$ cat src/rtl/vga_pkg.sv
// Shared types and constants for the VGA pattern controller: pattern modes,
// 8-bit colour struct, bar colour table and default 640x480@60 timing.
package vga_pkg;

  typedef enum logic [1:0] {
    MODE_DIAG    = 2'd0,
    MODE_BARS    = 2'd1,
    MODE_CHECKER = 2'd2,
    MODE_SOLID   = 2'd3
  } mode_e;

  typedef struct packed {
    logic [7:0] r;
    logic [7:0] g;
    logic [7:0] b;
  } rgb_t;

  localparam int DEF_H_ACTIVE = 640;
  localparam int DEF_H_FP     = 16;
  localparam int DEF_H_SYNC   = 96;
  localparam int DEF_H_BP     = 48;
  localparam int DEF_V_ACTIVE = 480;
  localparam int DEF_V_FP     = 10;
  localparam int DEF_V_SYNC   = 2;
  localparam int DEF_V_BP     = 33;
  localparam int DEF_CLK_DIV  = 2;
  localparam int DEF_COLOR_W  = 8;

  localparam rgb_t RGB_WHITE   = '{r: 8'hFF, g: 8'hFF, b: 8'hFF};
  localparam rgb_t RGB_YELLOW  = '{r: 8'hFF, g: 8'hFF, b: 8'h00};
  localparam rgb_t RGB_CYAN    = '{r: 8'h00, g: 8'hFF, b: 8'hFF};
  localparam rgb_t RGB_GREEN   = '{r: 8'h00, g: 8'hFF, b: 8'h00};
  localparam rgb_t RGB_MAGENTA = '{r: 8'hFF, g: 8'h00, b: 8'hFF};
  localparam rgb_t RGB_RED     = '{r: 8'hFF, g: 8'h00, b: 8'h00};
  localparam rgb_t RGB_BLUE    = '{r: 8'h00, g: 8'h00, b: 8'hFF};
  localparam rgb_t RGB_BLACK   = '{r: 8'h00, g: 8'h00, b: 8'h00};
  localparam rgb_t DIAG_RED    = '{r: 8'h96, g: 8'h00, b: 8'h00};

  // Index 0 is the leftmost bar.
  localparam rgb_t [7:0] BAR_COLORS = {RGB_BLACK, RGB_BLUE, RGB_RED, RGB_MAGENTA,
                                       RGB_GREEN, RGB_CYAN, RGB_YELLOW, RGB_WHITE};

endpackage

$ cat src/rtl/vga_sync_counter.sv
// Pixel-enable divider, vga_clk, raster counters and raw sync/active flags.
module vga_sync_counter
  import vga_pkg::*;
#(
  parameter int H_ACTIVE = DEF_H_ACTIVE,
  parameter int H_FP     = DEF_H_FP,
  parameter int H_SYNC   = DEF_H_SYNC,
  parameter int H_BP     = DEF_H_BP,
  parameter int V_ACTIVE = DEF_V_ACTIVE,
  parameter int V_FP     = DEF_V_FP,
  parameter int V_SYNC   = DEF_V_SYNC,
  parameter int V_BP     = DEF_V_BP,
  parameter int CLK_DIV  = DEF_CLK_DIV,
  parameter int XW       = 10,
  parameter int YW       = 10
) (
  input  logic          clock,
  input  logic          reset,
  output logic          pix_en,
  output logic          frame_tick,
  output logic          vga_clk,
  output logic [XW-1:0] cnt_h,
  output logic [YW-1:0] cnt_v,
  output logic          hs_raw,
  output logic          vs_raw,
  output logic          active_raw
);

  localparam int H_TOTAL = H_ACTIVE + H_FP + H_SYNC + H_BP;
  localparam int V_TOTAL = V_ACTIVE + V_FP + V_SYNC + V_BP;
  localparam int DW      = $clog2(CLK_DIV);

  logic [DW-1:0] div_cnt;
  logic          pe;
  logic          running;
  logic          h_last;
  logic          v_last;

  assign pe     = (div_cnt == DW'(CLK_DIV - 1));
  assign h_last = (cnt_h == XW'(H_TOTAL - 1));
  assign v_last = (cnt_v == YW'(V_TOTAL - 1));

  // The first pe after reset only starts the frame at (0,0) without advancing.
  assign frame_tick = pe && (!running || (h_last && v_last));
  assign pix_en     = pe && running;

  always_ff @(posedge clock or negedge reset) begin
    if (!reset) begin
      div_cnt <= '0;
      vga_clk <= 1'b0;
    end else begin
      div_cnt <= pe ? '0 : div_cnt + DW'(1);
      vga_clk <= (div_cnt >= DW'(CLK_DIV / 2));
    end
  end

  always_ff @(posedge clock or negedge reset) begin
    if (!reset) begin
      running <= 1'b0;
      cnt_h   <= '0;
      cnt_v   <= '0;
    end else if (pe) begin
      running <= 1'b1;
      if (running) begin
        if (h_last) begin
          cnt_h <= '0;
          cnt_v <= v_last ? '0 : cnt_v + YW'(1);
        end else begin
          cnt_h <= cnt_h + XW'(1);
        end
      end
    end
  end

  assign hs_raw     = (cnt_h >= XW'(H_ACTIVE + H_FP)) && (cnt_h < XW'(H_ACTIVE + H_FP + H_SYNC));
  assign vs_raw     = (cnt_v >= YW'(V_ACTIVE + V_FP)) && (cnt_v < YW'(V_ACTIVE + V_FP + V_SYNC));
  assign active_raw = (cnt_h < XW'(H_ACTIVE)) && (cnt_v < YW'(V_ACTIVE));

endmodule

$ cat src/rtl/vga_pattern_ctrl.sv
// VGA timing + four-mode test-pattern generator driving an ADV7123-style DAC.
// Define VGA_BORDER_EN to force the outermost active pixels to white.
module vga_pattern_ctrl
  import vga_pkg::*;
#(
  parameter int H_ACTIVE = DEF_H_ACTIVE,
  parameter int H_FP     = DEF_H_FP,
  parameter int H_SYNC   = DEF_H_SYNC,
  parameter int H_BP     = DEF_H_BP,
  parameter int V_ACTIVE = DEF_V_ACTIVE,
  parameter int V_FP     = DEF_V_FP,
  parameter int V_SYNC   = DEF_V_SYNC,
  parameter int V_BP     = DEF_V_BP,
  parameter int CLK_DIV  = DEF_CLK_DIV,
  parameter int COLOR_W  = DEF_COLOR_W,
  parameter bit HS_POL   = 1'b0,
  parameter bit VS_POL   = 1'b0,
  localparam int XW      = $clog2(H_ACTIVE + H_FP + H_SYNC + H_BP),
  localparam int YW      = $clog2(V_ACTIVE + V_FP + V_SYNC + V_BP)
) (
  input  logic                 clock,
  input  logic                 reset,
  input  logic [1:0]           mode_i,
  input  logic [3*COLOR_W-1:0] solid_rgb_i,
  output logic                 vga_clk,
  output logic                 hsync,
  output logic                 vsync,
  output logic                 blank,
  output logic                 syncn,
  output logic [COLOR_W-1:0]   r,
  output logic [COLOR_W-1:0]   g,
  output logic [COLOR_W-1:0]   b,
  output logic [XW-1:0]        pix_x,
  output logic [YW-1:0]        pix_y,
  output logic                 frame_start
);

  localparam int CW    = (XW > YW) ? XW : YW;
  localparam int BAR_W = H_ACTIVE / 8;
  localparam int NB    = (COLOR_W < 8) ? COLOR_W : 8;

  logic                 pix_en;
  logic                 frame_tick;
  logic                 hs_raw;
  logic                 vs_raw;
  logic                 active_raw;
  logic [XW-1:0]        cnt_h;
  logic [YW-1:0]        cnt_v;
  logic [2:0]           bar_idx;
  mode_e                mode_q;
  logic [3*COLOR_W-1:0] solid_q;
  rgb_t                 pat8;
  logic [COLOR_W-1:0]   r_n;
  logic [COLOR_W-1:0]   g_n;
  logic [COLOR_W-1:0]   b_n;

  // MSB-align an 8-bit channel into COLOR_W bits.
  function automatic logic [COLOR_W-1:0] widen(input logic [7:0] v);
    logic [COLOR_W-1:0] o;
    o = '0;
    for (int i = 0; i < NB; i++) o[COLOR_W-1-i] = v[7-i];
    return o;
  endfunction

  vga_sync_counter #(
    .H_ACTIVE(H_ACTIVE), .H_FP(H_FP), .H_SYNC(H_SYNC), .H_BP(H_BP),
    .V_ACTIVE(V_ACTIVE), .V_FP(V_FP), .V_SYNC(V_SYNC), .V_BP(V_BP),
    .CLK_DIV(CLK_DIV), .XW(XW), .YW(YW)
  ) u_sync (
    .clock(clock), .reset(reset), .pix_en(pix_en), .frame_tick(frame_tick),
    .vga_clk(vga_clk), .cnt_h(cnt_h), .cnt_v(cnt_v),
    .hs_raw(hs_raw), .vs_raw(vs_raw), .active_raw(active_raw)
  );

  assign bar_idx = 3'(cnt_h / XW'(BAR_W));
  assign syncn   = 1'b0;

  // Pattern inputs only change at frame boundaries so a frame never tears.
  always_ff @(posedge clock or negedge reset) begin
    if (!reset) begin
      mode_q  <= MODE_DIAG;
      solid_q <= '0;
    end else if (frame_tick) begin
      mode_q  <= mode_e'(mode_i);
      solid_q <= solid_rgb_i;
    end
  end

  always_comb begin
    pat8 = RGB_BLACK;
    case (mode_q)
      MODE_DIAG:    pat8 = (CW'(cnt_h) > CW'(cnt_v)) ? DIAG_RED : RGB_WHITE;
      MODE_BARS:    pat8 = BAR_COLORS[bar_idx];
      MODE_CHECKER: pat8 = (cnt_h[5] ^ cnt_v[5]) ? RGB_WHITE : RGB_BLACK;
      default:      pat8 = RGB_BLACK;
    endcase
    r_n = widen(pat8.r);
    g_n = widen(pat8.g);
    b_n = widen(pat8.b);
    if (mode_q == MODE_SOLID) {r_n, g_n, b_n} = solid_q;
`ifdef VGA_BORDER_EN
    if (cnt_h == '0 || cnt_h == XW'(H_ACTIVE - 1) ||
        cnt_v == '0 || cnt_v == YW'(V_ACTIVE - 1)) begin
      r_n = '1;
      g_n = '1;
      b_n = '1;
    end
`else
`endif
    if (!active_raw) begin
      r_n = '0;
      g_n = '0;
      b_n = '0;
    end
  end

  // Everything describing a pixel is captured together, one pixel behind the counters.
  always_ff @(posedge clock or negedge reset) begin
    if (!reset) begin
      hsync <= ~HS_POL;
      vsync <= ~VS_POL;
      blank <= 1'b0;
      r     <= '0;
      g     <= '0;
      b     <= '0;
      pix_x <= '0;
      pix_y <= '0;
    end else if (pix_en) begin
      hsync <= hs_raw ? HS_POL : ~HS_POL;
      vsync <= vs_raw ? VS_POL : ~VS_POL;
      blank <= active_raw;
      r     <= r_n;
      g     <= g_n;
      b     <= b_n;
      pix_x <= cnt_h;
      pix_y <= cnt_v;
    end
  end

  always_ff @(posedge clock or negedge reset) begin
    if (!reset) frame_start <= 1'b0;
    else        frame_start <= frame_tick;
  end

endmodule

$ cat config.mk
export PLATFORM = asap7
export DESIGN_NAME = vga_pattern_ctrl
export DESIGN_NICKNAME = d
export VERILOG_FILES = /design/src/rtl/vga_pkg.sv /design/src/rtl/vga_sync_counter.sv /design/src/rtl/vga_pattern_ctrl.sv
export SDC_FILE = /design/constraint.sdc
export NUM_CORES = 1
export LEC_CHECK = 0
export BUFFER_PORTS_ARGS = -buffer_cell BUFx3_ASAP7_75t_R
export CORE_MARGIN = 1.5
export CORE_UTILIZATION = 60
export CORNER = WC
export DETAILED_ROUTE_END_ITERATION = 12
export PLACE_DENSITY = 0.84
export SLEW_MARGIN = 0
export SYNTH_ARGS = -nofsm -noshare
export SYNTH_HDL_FRONTEND = slang
export SYNTH_SLANG_ARGS = --single-unit
$ cat constraint.sdc
# times in ps, capacitances in fF
create_clock -name clock -period 1132 [get_ports clock]
set_clock_uncertainty 5 [all_clocks]
set_input_delay 226.4 -clock clock [delete_from_list [all_inputs] [get_ports clock]]
set_output_delay 226.4 -clock clock [all_outputs]
set_load 1 [all_outputs]
==> results of run 1 <==
-- path summary, 6_finish.rpt --
check,start,to
hold / removal,u_sync.div_cnt,u_sync.div_cnt
min in group asynchronous,reset,b[1]
hold reg to reg,u_sync.div_cnt,u_sync.div_cnt
max in group asynchronous,reset,u_sync.cnt_v[6]
setup / recovery,u_sync.cnt_h[8],solid_q[16]
setup reg to reg,u_sync.cnt_h[8],solid_q[16]
-- per-stage QoR --
stage / instance area, µm² / power [mW] / util / hold slack (ps) / instances
finish: 88.54 / 0.1228 / 0.7121 / 91.73 / 750
CTS: 88.54 / 0.1232 / 0.7121 / 90.18 / 750
global placement: 86.72 / 0.07724 / 0.6975 / 87.30 / 734
detailed placement: 86.72 / 0.07745 / 0.6975 / 90.54 / 734
floorplan: 80.20 / 0.07086 / - / 83.14 / 610
global route: 88.54 / 0.1266 / 0.7121 / 92.42 / 750
-- sequential cells by signal, summed over array words and instances (netlist names), 2 cells and up --
name / cells
r: 8
u_sync.cnt_v: 10
b: 8
g: 8
pix_x: 10
pix_y: 10
u_sync.cnt_h: 10
mode_q: 2
solid_q: 24
-- kinds of logic (layout without fill, tap and decap cells) --
group	after synthesis	in the layout
DFF	97	97
other	2	98
and+or+nand+nor	155	155
adders and majority gates	3	3
xor gates and xnor gates	22	22
AOI/OAI and AO/OA	124	124
buffers and inverters	111	169
-- worst register-to-register path, stage by stage (launching register included) --
cell and delay, ps:
DFFASRHQNx1 183, INVx1 92, AND4x1 49, AND4x1 29, OAI21x1 102, BUFx2 145, OA21x2 78
-- placed cells by master, fill, tap and decap left out, types with 2 or more instances in the layout --
cell type    instances
INVx3                3
BUFx4               10
NOR2x1              16
AND2x2              26
OR4x1                5
AO22x1               3
AO32x1               2
AND4x1               9
OA21x2              47
AO221x1              5
AND3x1              10
NAND2x1             51
AOI21x1              3
DFFASRHQNx1         97
OAI21x1              3
OR3x1               24
OR2x2                6
OA31x2               8
OA22x2              12
BUFx2                3
XOR2x2               6
OR5x1                5
INVx2                2
OA211x2              2
XNOR2x2             16
TIEHIx1             97
INVx1               71
AND5x1               3
AO21x1              23
BUFx3               75
AOI22x1              3
BUFx10               2
OAI22x1              9
MAJx2                3
-- where the power goes --
part	switching [mW]	internal [mW]
Sequential	0.00169	0.0576
Combinational	0.00785	0.00769
Clock	0.0259	0.0210
-- metal layers --
| metal | routed length (µm) | up-vias |
|---|---|---|
| M1 | - | 1906 |
| M4 | 143 | 70 |
| M2 | 517 | 2876 |
| M5 | 54 | 2 |
| M3 | 784 | 374 |
| M7 | 0 | - |
| M6 | 0 | 0 |
-- final cells by class --
class / count / share of cell area
Multi-Input combinational cell: 304 / 0.3733
Clock buffer: 13 / 0.01778
Tie cell: 98 / 0.04841
Sequential cell: 97 / 0.4153
Inverter: 74 / 0.03721
Tap cell: 82 / 0.02700
Clock inverter: 3 / 0.002799
Timing Repair Buffer: 79 / 0.07822
==> results by group, run 1 <==
Outcome
  – Status: completed

Timing
  – Max_slew headroom: 0.1830
  – Unrepaired setup endpoints after global routing: false
  – Min Tclk post-route: 709.7 ps
  – Slew @ Worst Pin: 261.4 ps
  – FMAX: 1.409 GHz
  – Hold Vio Cnt, Final: 0
  – Final TNS setup: 0 ps
  – Tcrit/Tclk final: 0.6270
  – Final Max Tran Viols: 0
  – Setup ws final: 422.3 ps
  – Final setup violation count: 0

Cells and area
  – Share of layout cells above drive strength 1: 0.3398
  – Final Net Count: 691
  – Fill cells: 646
  – Area Growth Syn to Fin: 16.50%
  – Storage cell area: 36.77 µm²
  – Multi-input combinational cell area: 33.05 µm²
  – Antenna Cells: 0

Logic synthesis
  – Synth area leader: DFFASRHQNx1
  – Top-count cell post-synth: DFFASRHQNx1
  – Yosys cell types: 38
  – Mapped Cells: 514
  – Adder-Cell Fraction of Synth Area: 0.005179
  – Synthesized area: 76.01 µm²
  – Sequential cell area fraction in the yosys report: 0.4838
  – XOR/XNOR Fraction of Synth Area: 0.04642
  – Syn avg cell area: 0.1479 µm²
  – Simple-gate share of the synthesized area: 0.1842
  – Largest family of logic cells by synthesized area: compound AO/OA/AOI/OAI gates
  – Dominant cells by area after synthesis: DFFASRHQNx1, OA21x2, NAND2x1, INVx1, XNOR2x2
  – Synth Flop Type: DFFASRHQNx1
  – Post-synthesis compound-gate area fraction: 0.1991
  – Yosys warns: 1
  – Synth top area share: 0.4838
  – Share of flip-flops with an asynchronous set or reset: 1.000
  – Post-synth top cells: DFFASRHQNx1, INVx1, NAND2x1
  – #FFs+latches synth: 97

Floorplanning
  – Top Ports: 78
  – Die W: 14.26 µm
  – Core ar.: 124.3 µm²
  – Starting Density: 0.6113
  – Num rows: 41
  – Die area: 203.2 µm²
  – Die height: 14.26 µm

Setup path
  – Setup crit start kind: register
  – Critical path peak fanout: 30
  – Setup crit end kind: register
  – Crit path DAT: 774 ps
  – Slowest cell on crit path: DFFASRHQNx1
  – Worst Setup Path Type: register to register
  – Worst path cell trace: INVx1 -> AND4x1 -> AND4x1 -> OAI21x1 -> BUFx2 -> OA21x2
  – WP buf/inv: 2
  – Critical Path RT: 1196 ps
  – Most used cell, CP: AND4x1
  – Max stage delay on crit path: 183 ps
  – Total number of cells along the worst setup path: 6
  – Worst Reg-to-Reg Cells: 6
  – Critical path's top delay family: buffers and inverters
  – Reg2reg setup slack: 422 ps

Clocking
  – CTS tree: done
  – TritonCTS Buffers: 9
  – CTS Hold Buffers Added: 0
  – CTS H-tree lvls: 3
  – Clock sink count: 97
  – Post_cts resized: 0
  – Clk Latency, worst-skew pair: 97 ps
  – Clk root buf: BUFx4
  – Setup repair bufs after CTS: 0
  – CTS max path bufs: 2
  – CTS clock-pin slew for the worst setup and hold paths: 42 ps

Pwr
  – Worst vdd ir: 0.001282 V
  – P_leak: 987.4 nW
  – Pwr per Cell Area: 1386 nW/µm²

Route
  – DRC Markers: 0
  – Routed via count: 5228
  – Routed wire length: 1499 µm
  – Avg WL per Cell: 1.999 µm
  – Detailed Route Iter0 Violations: 172
  – Drt first pass iters: 3
  – Antenna viol nets, final: 0
  – Drt via density: 6.971

Placement
  – DPL Wire Length: 1068 µm
  – Final Wtd Congestion: 0.5287
  – Place WS: 444.0 ps
  – Port bufs: 76

GRT
  – Gr usage total: 0.08926
  – Global-route M2 utilization: 0.1974
  – Grt M4 use: 0.02568
  – Vias in the first global route: 4889
  – Largest net degree at the start of global routing: 61
  – GRT M3 Usage: 0.1855
  – First-pass GRT wire length: 2439 µm
  – GR peak layer: M2
  – Global route overflow: 0

Worst hold path
  – HP Class: register to register
  – Hold path cells: 0

Run
  – Max cap viols: 0
Note: power is estimated with default switching activity, not from simulation.
==> run 2: changes to the inputs <==
CORE_UTILIZATION = 53   (was 60)
PLACE_DENSITY = 0.79   (was 0.84)
clock period = 609 ps   (was 1132 ps; I/O delays follow)
==> results by group, run 2 (synthesis results as in run 1) <==
Outcome
  – Status: completed

GRT
  – Gr usage total: 0.08406
  – Global route overflow: 0
  – Vias in the first global route: 4905
  – First-pass GRT wire length: 2462 µm
  – Largest net degree at the start of global routing: 62

Pwr
  – PnR Total Power: 236.1 µW
  – P_int: 169.4 µW
  – Combinational Power Share: 0.127
  – Switching Fraction: 0.2782
  – Psw: 65.70 µW
  – Clock network power share: 0.406
  – Worst vdd ir: 0.001677 V
  – P_leak: 1039 nW
  – Seq pwr share: 0.468
  – Pwr per Cell Area: 2603 nW/µm²

Setup path
  – Setup crit start kind: register
  – Critical Path RT: 673 ps
  – Total number of cells along the worst setup path: 6
  – Worst Setup Path Type: register to register
  – Critical path peak fanout: 5
  – Critical path's top delay family: simple AND/OR/NAND/NOR gates
  – Crit path DAT: 617 ps
  – Slowest cell on crit path: DFFASRHQNx1
  – Max stage delay on crit path: 125 ps
  – Worst Reg-to-Reg Cells: 6
  – Worst path cell trace: OR4x1 -> OR2x2 -> OR5x1 -> OR3x1 -> OR3x1 -> XOR2x2
  – Most used cell, CP: OR3x1
  – WP buf/inv: 0
  – Setup crit end kind: register

Route
  – Routed via count: 5336
  – Routed wire length: 1544 µm
  – Drt via density: 6.867
  – Antenna viol nets, final: 0
  – Detailed Route Iter0 Violations: 91
  – Avg WL per Cell: 1.987 µm
  – Drt first pass iters: 4
  – DRC Markers: 0

Clocking
  – Clk root buf: BUFx4
  – CTS clock-pin slew for the worst setup and hold paths: 41 ps
  – Clk Latency, worst-skew pair: 97 ps
  – CTS max path bufs: 2
  – Setup repair bufs after CTS: 0
  – Post_cts resized: 0
  – CTS Hold Buffers Added: 0
  – Clock sink count: 97
  – CTS tree: done
  – TritonCTS Buffers: 9
  – CTS H-tree lvls: 3

Timing
  – Setup ws final: 55.87 ps
  – Max_slew headroom: 0.1683
  – Tcrit/Tclk final: 0.9083
  – Final Max Tran Viols: 0
  – Final setup violation count: 0
  – Min Tclk post-route: 553.1 ps
  – Hold Vio Cnt, Final: 0
  – Unrepaired setup endpoints after global routing: false
  – FMAX: 1.808 GHz
  – Hold Slack: 41.11 ps
  – Slew @ Worst Pin: 266.1 ps
  – Final TNS setup: 0 ps

Placement
  – Final Wtd Congestion: 0.5639
  – DPL Wire Length: 1130 µm
  – Port bufs: 76
  – Placed Area: 88.63 µm²
  – DP Cell Count: 761
  – Place WS: 68.54 ps

Floorplanning
  – Starting Density: 0.5486
  – Die W: 14.98 µm
  – Top Ports: 78
  – Die area: 224.3 µm²
  – Core ar.: 138.6 µm²
  – Num rows: 43
  – Die height: 14.98 µm

Cells and area
  – Top reg by flops: solid_q
  – Antenna Cells: 0
  – Area Growth Syn to Fin: 19.34%
  – Most frequent cells in the layout: DFFASRHQNx1, TIEHIx1, BUFx3
  – Final Net Count: 714
  – Final Non-Filler Cells: 777
  – Final design utilization: 0.6546
  – Share of layout cells above drive strength 1: 0.3618
  – Final instance area: 90.70 µm²
  – Largest register FFs: 24

Run
  – Max cap viols: 0

Worst hold path
  – HP Class: input pin to register
  – Hold path cells: 2
run 2: worst reg2reg max path: stages (launching register included):
cell and delay (ps):
DFFASRHQNx1 125, OR4x1 85, OR2x2 52, OR5x1 94
OR3x1 63, OR3x1 51, XOR2x2 51
run 2: per-layer routing:
| layer | vias to the layer above | track usage | wire length [µm] |
|---|---|---|---|
| M4 | 60 | 0.02192 | 147 |
| M1 | 1952 | - | - |
| M3 | 372 | 0.1688 | 765 |
| M5 | 0 | 0.02849 | 58 |
| M7 | - | 0 | 0 |
| M6 | 0 | 0 | 0 |
| M2 | 2952 | 0.1919 | 572 |
run 2: layout make-up:
| type | instances | area [µm²] |
|---|---|---|
| multi-input combinational | 304 | 33.05 |
| timing repair buffer | 102 | 8.719 |
| clock buffer | 14 | 1.910 |
| tap | 86 | 2.508 |
| tie | 98 | 4.287 |
| sequential | 97 | 36.77 |
| fill | 737 | 47.85 |
| inverter | 74 | 3.295 |
| clock inverter | 2 | 0.1604 |
run 2: worst paths after layout:
kind	from	endpoint	slack [ps]
max	u_sync.cnt_h[2]	u_sync.cnt_v[6]	56
min	solid_rgb_i[17]	solid_q[17]	41
max reg2reg	u_sync.cnt_h[2]	u_sync.cnt_v[6]	56
min reg2reg	solid_q[17]	r[1]	97
max in group asynchronous	reset	solid_q[22]	388
min in group asynchronous	reset	pix_y[5]	54
run 2: power groups by stage:
stage / combinational, mW / sequential (mW) / clock, mW
floorplan: 0.0179 / 0.113 / 0
global placement: 0.0295 / 0.113 / 0
detailed placement: 0.0299 / 0.114 / 0
CTS: 0.0299 / 0.110 / 0.0966
global route: 0.0318 / 0.111 / 0.101
finish: 0.0299 / 0.110 / 0.0958
==> run 3: changes to the inputs <==
REMOVE_ABC_BUFFERS = 1   (was unset)
==> results by group, run 3 (synthesis results as in run 1) <==
Route
  – M3 WL: 767 µm
  – Avg WL per Cell: 1.977 µm
  – Drt first pass iters: 4
  – Detailed Route Iter0 Violations: 136
  – DRC Markers: 0
  – WL M4: 156 µm
  – Routed via count: 5381
  – M2 Routed Length: 547 µm
  – Antenna viol nets, final: 0
  – Drt via density: 6.970
  – Routed wire length: 1526 µm

GRT
  – Largest net degree at the start of global routing: 55
  – Gr usage total: 0.08420
  – Global route overflow: 0
  – First-pass GRT wire length: 2501 µm
  – Vias in the first global route: 5001

Setup path
  – WP buf/inv: 0
  – Worst path cell trace: OR4x1 -> OR2x2 -> OR5x1 -> OR3x1 -> OR3x1 -> XOR2x2
  – Critical path peak fanout: 5
  – Slowest cell on crit path: DFFASRHQNx1
  – Max stage delay on crit path: 125 ps
  – Worst Reg-to-Reg Cells: 6
  – Total number of cells along the worst setup path: 6
  – Worst Setup Path Type: register to register
  – Setup crit end kind: register
  – Reg2reg end: u_sync.cnt_v[6]
  – Critical path's top delay family: simple AND/OR/NAND/NOR gates
  – Setup crit start kind: register
  – Setup crit start: u_sync.cnt_h[2]
  – Most used cell, CP: OR3x1
  – Crit path DAT: 616 ps
  – Critical Path RT: 673 ps
  – CP endpoint: u_sync.cnt_v[6]
  – RR Startpoint: u_sync.cnt_h[2]
  – Reg2reg setup slack: 57 ps

Cells and area
  – Most frequent cells in the layout: DFFASRHQNx1, TIEHIx1, BUFx3
  – Area Growth Syn to Fin: 19.03%
  – Top reg by flops: solid_q
  – Antenna Cells: 0
  – Share of layout cells above drive strength 1: 0.3571
  – Final Net Count: 709
  – Fill cells: 734
  – Largest register FFs: 24

Pwr
  – Pwr per Cell Area: 2672 nW/µm²
  – Worst vdd ir: 0.001290 V
  – Psw: 65.39 µW
  – Combinational Power Share: 0.124
  – Switching Fraction: 0.2705
  – P_leak: 1033 nW
  – Seq pwr share: 0.457
  – P_int: 175.3 µW
  – Clock network power share: 0.419

Clocking
  – CTS Hold Buffers Added: 0
  – Post_cts resized: 0
  – Clk Latency, worst-skew pair: 97 ps
  – TritonCTS Buffers: 9
  – CTS H-tree lvls: 3
  – Clk root buf: BUFx4
  – CTS max path bufs: 2
  – CTS tree: done
  – CTS clock-pin slew for the worst setup and hold paths: 40 ps
  – Setup repair bufs after CTS: 0
  – Clock sink count: 97

Floorplanning
  – Top Ports: 78
  – Die W: 14.98 µm
  – Starting Density: 0.5486
  – Die area: 224.3 µm²
  – Die height: 14.98 µm
  – Core ar.: 138.6 µm²
  – Num rows: 43

Timing
  – Tcrit/Tclk final: 0.9064
  – Final Max Tran Viols: 0
  – Min Tclk post-route: 552.0 ps
  – Final setup violation count: 0
  – Hold Vio Cnt, Final: 0
  – Slew @ Worst Pin: 266.9 ps
  – Hold Slack: 44.06 ps
  – FMAX: 1.812 GHz
  – Unrepaired setup endpoints after global routing: false
  – Max_slew headroom: 0.1660
  – Setup ws final: 57.03 ps

Outcome
  – Status: completed

Placement
  – Final Wtd Congestion: 0.5951
  – Place WS: 69.36 ps
  – Port bufs: 76
  – DPL Wire Length: 1098 µm

Run
  – Max cap viols: 0

Worst hold path
  – HP Class: input pin to register
[run 3: cell types whose count changed in the layout (fill, tap and decap cells not counted), sizes merged]
cell / delta
INV: -1
BUF: -4
[run 3: power by group through the flow]
| stage | clock network, mW | logic, mW | registers [mW] |
|---|---|---|---|
| 4_1_cts | 0.103 | 0.0300 | 0.110 |
| 3_3_place_gp | 0 | 0.0296 | 0.113 |
| 2_1_floorplan | 0 | 0.0175 | 0.113 |
| 3_5_place_dp | 0 | 0.0299 | 0.113 |
| 5_1_grt | 0.107 | 0.0318 | 0.111 |
| 6_report | 0.101 | 0.0300 | 0.110 |
[run 3: cell type report]
class                      count  area (µm²)  share of cell area
clock buffer                  15       2.143             0.02369
clock inverter                 1     0.08748           0.0009670
inverter                      74       3.295             0.03642
multi-input combinational    304       33.05              0.3654
sequential                    97       36.77              0.4064
tap                           86       2.508             0.02772
tie                           98       4.287             0.04738
timing repair buffer          97       8.325             0.09202
[run 3: worst min-delay path by stage]
| stage | cells past startpoint | endpoint | startpoint |
|---|---|---|---|
| global placement | 0 | u_sync.div_cnt | u_sync.div_cnt |
| detailed placement | 0 | u_sync.div_cnt | u_sync.div_cnt |
| finish | 2 | mode_q[1] | mode_i[1] |
| global route | 2 | mode_q[1] | mode_i[1] |
| floorplan | 0 | hsync | reset |
| CTS | 2 | mode_q[1] | mode_i[1] |
[run 3: metal layers]
| metal | vias to the layer above | GRT usage | share of wire |
|---|---|---|---|
| M1 | 1942 | - | - |
| M2 | 2978 | 0.1940 | 0.36 |
| M3 | 391 | 0.1686 | 0.50 |
| M4 | 70 | 0.02627 | 0.10 |
| M5 | 0 | 0.02326 | 0.035 |
| M6 | 0 | 0 | 0 |
| M7 | - | 0 | 0 |
[run 3: metrics by stage]
stage	util	setup TNS, ps	power [mW]	instances	instance area, µm²
2_1_floorplan	-	-4377	0.1306	573	77.41
3_5_place_dp	0.6369	0	0.1434	756	88.24
3_3_place_gp	0.6369	0	0.1430	756	88.24
5_1_grt	0.6530	0	0.2490	772	90.47
6_report	0.6530	0	0.2417	772	90.47
4_1_cts	0.6530	0	0.2430	772	90.47
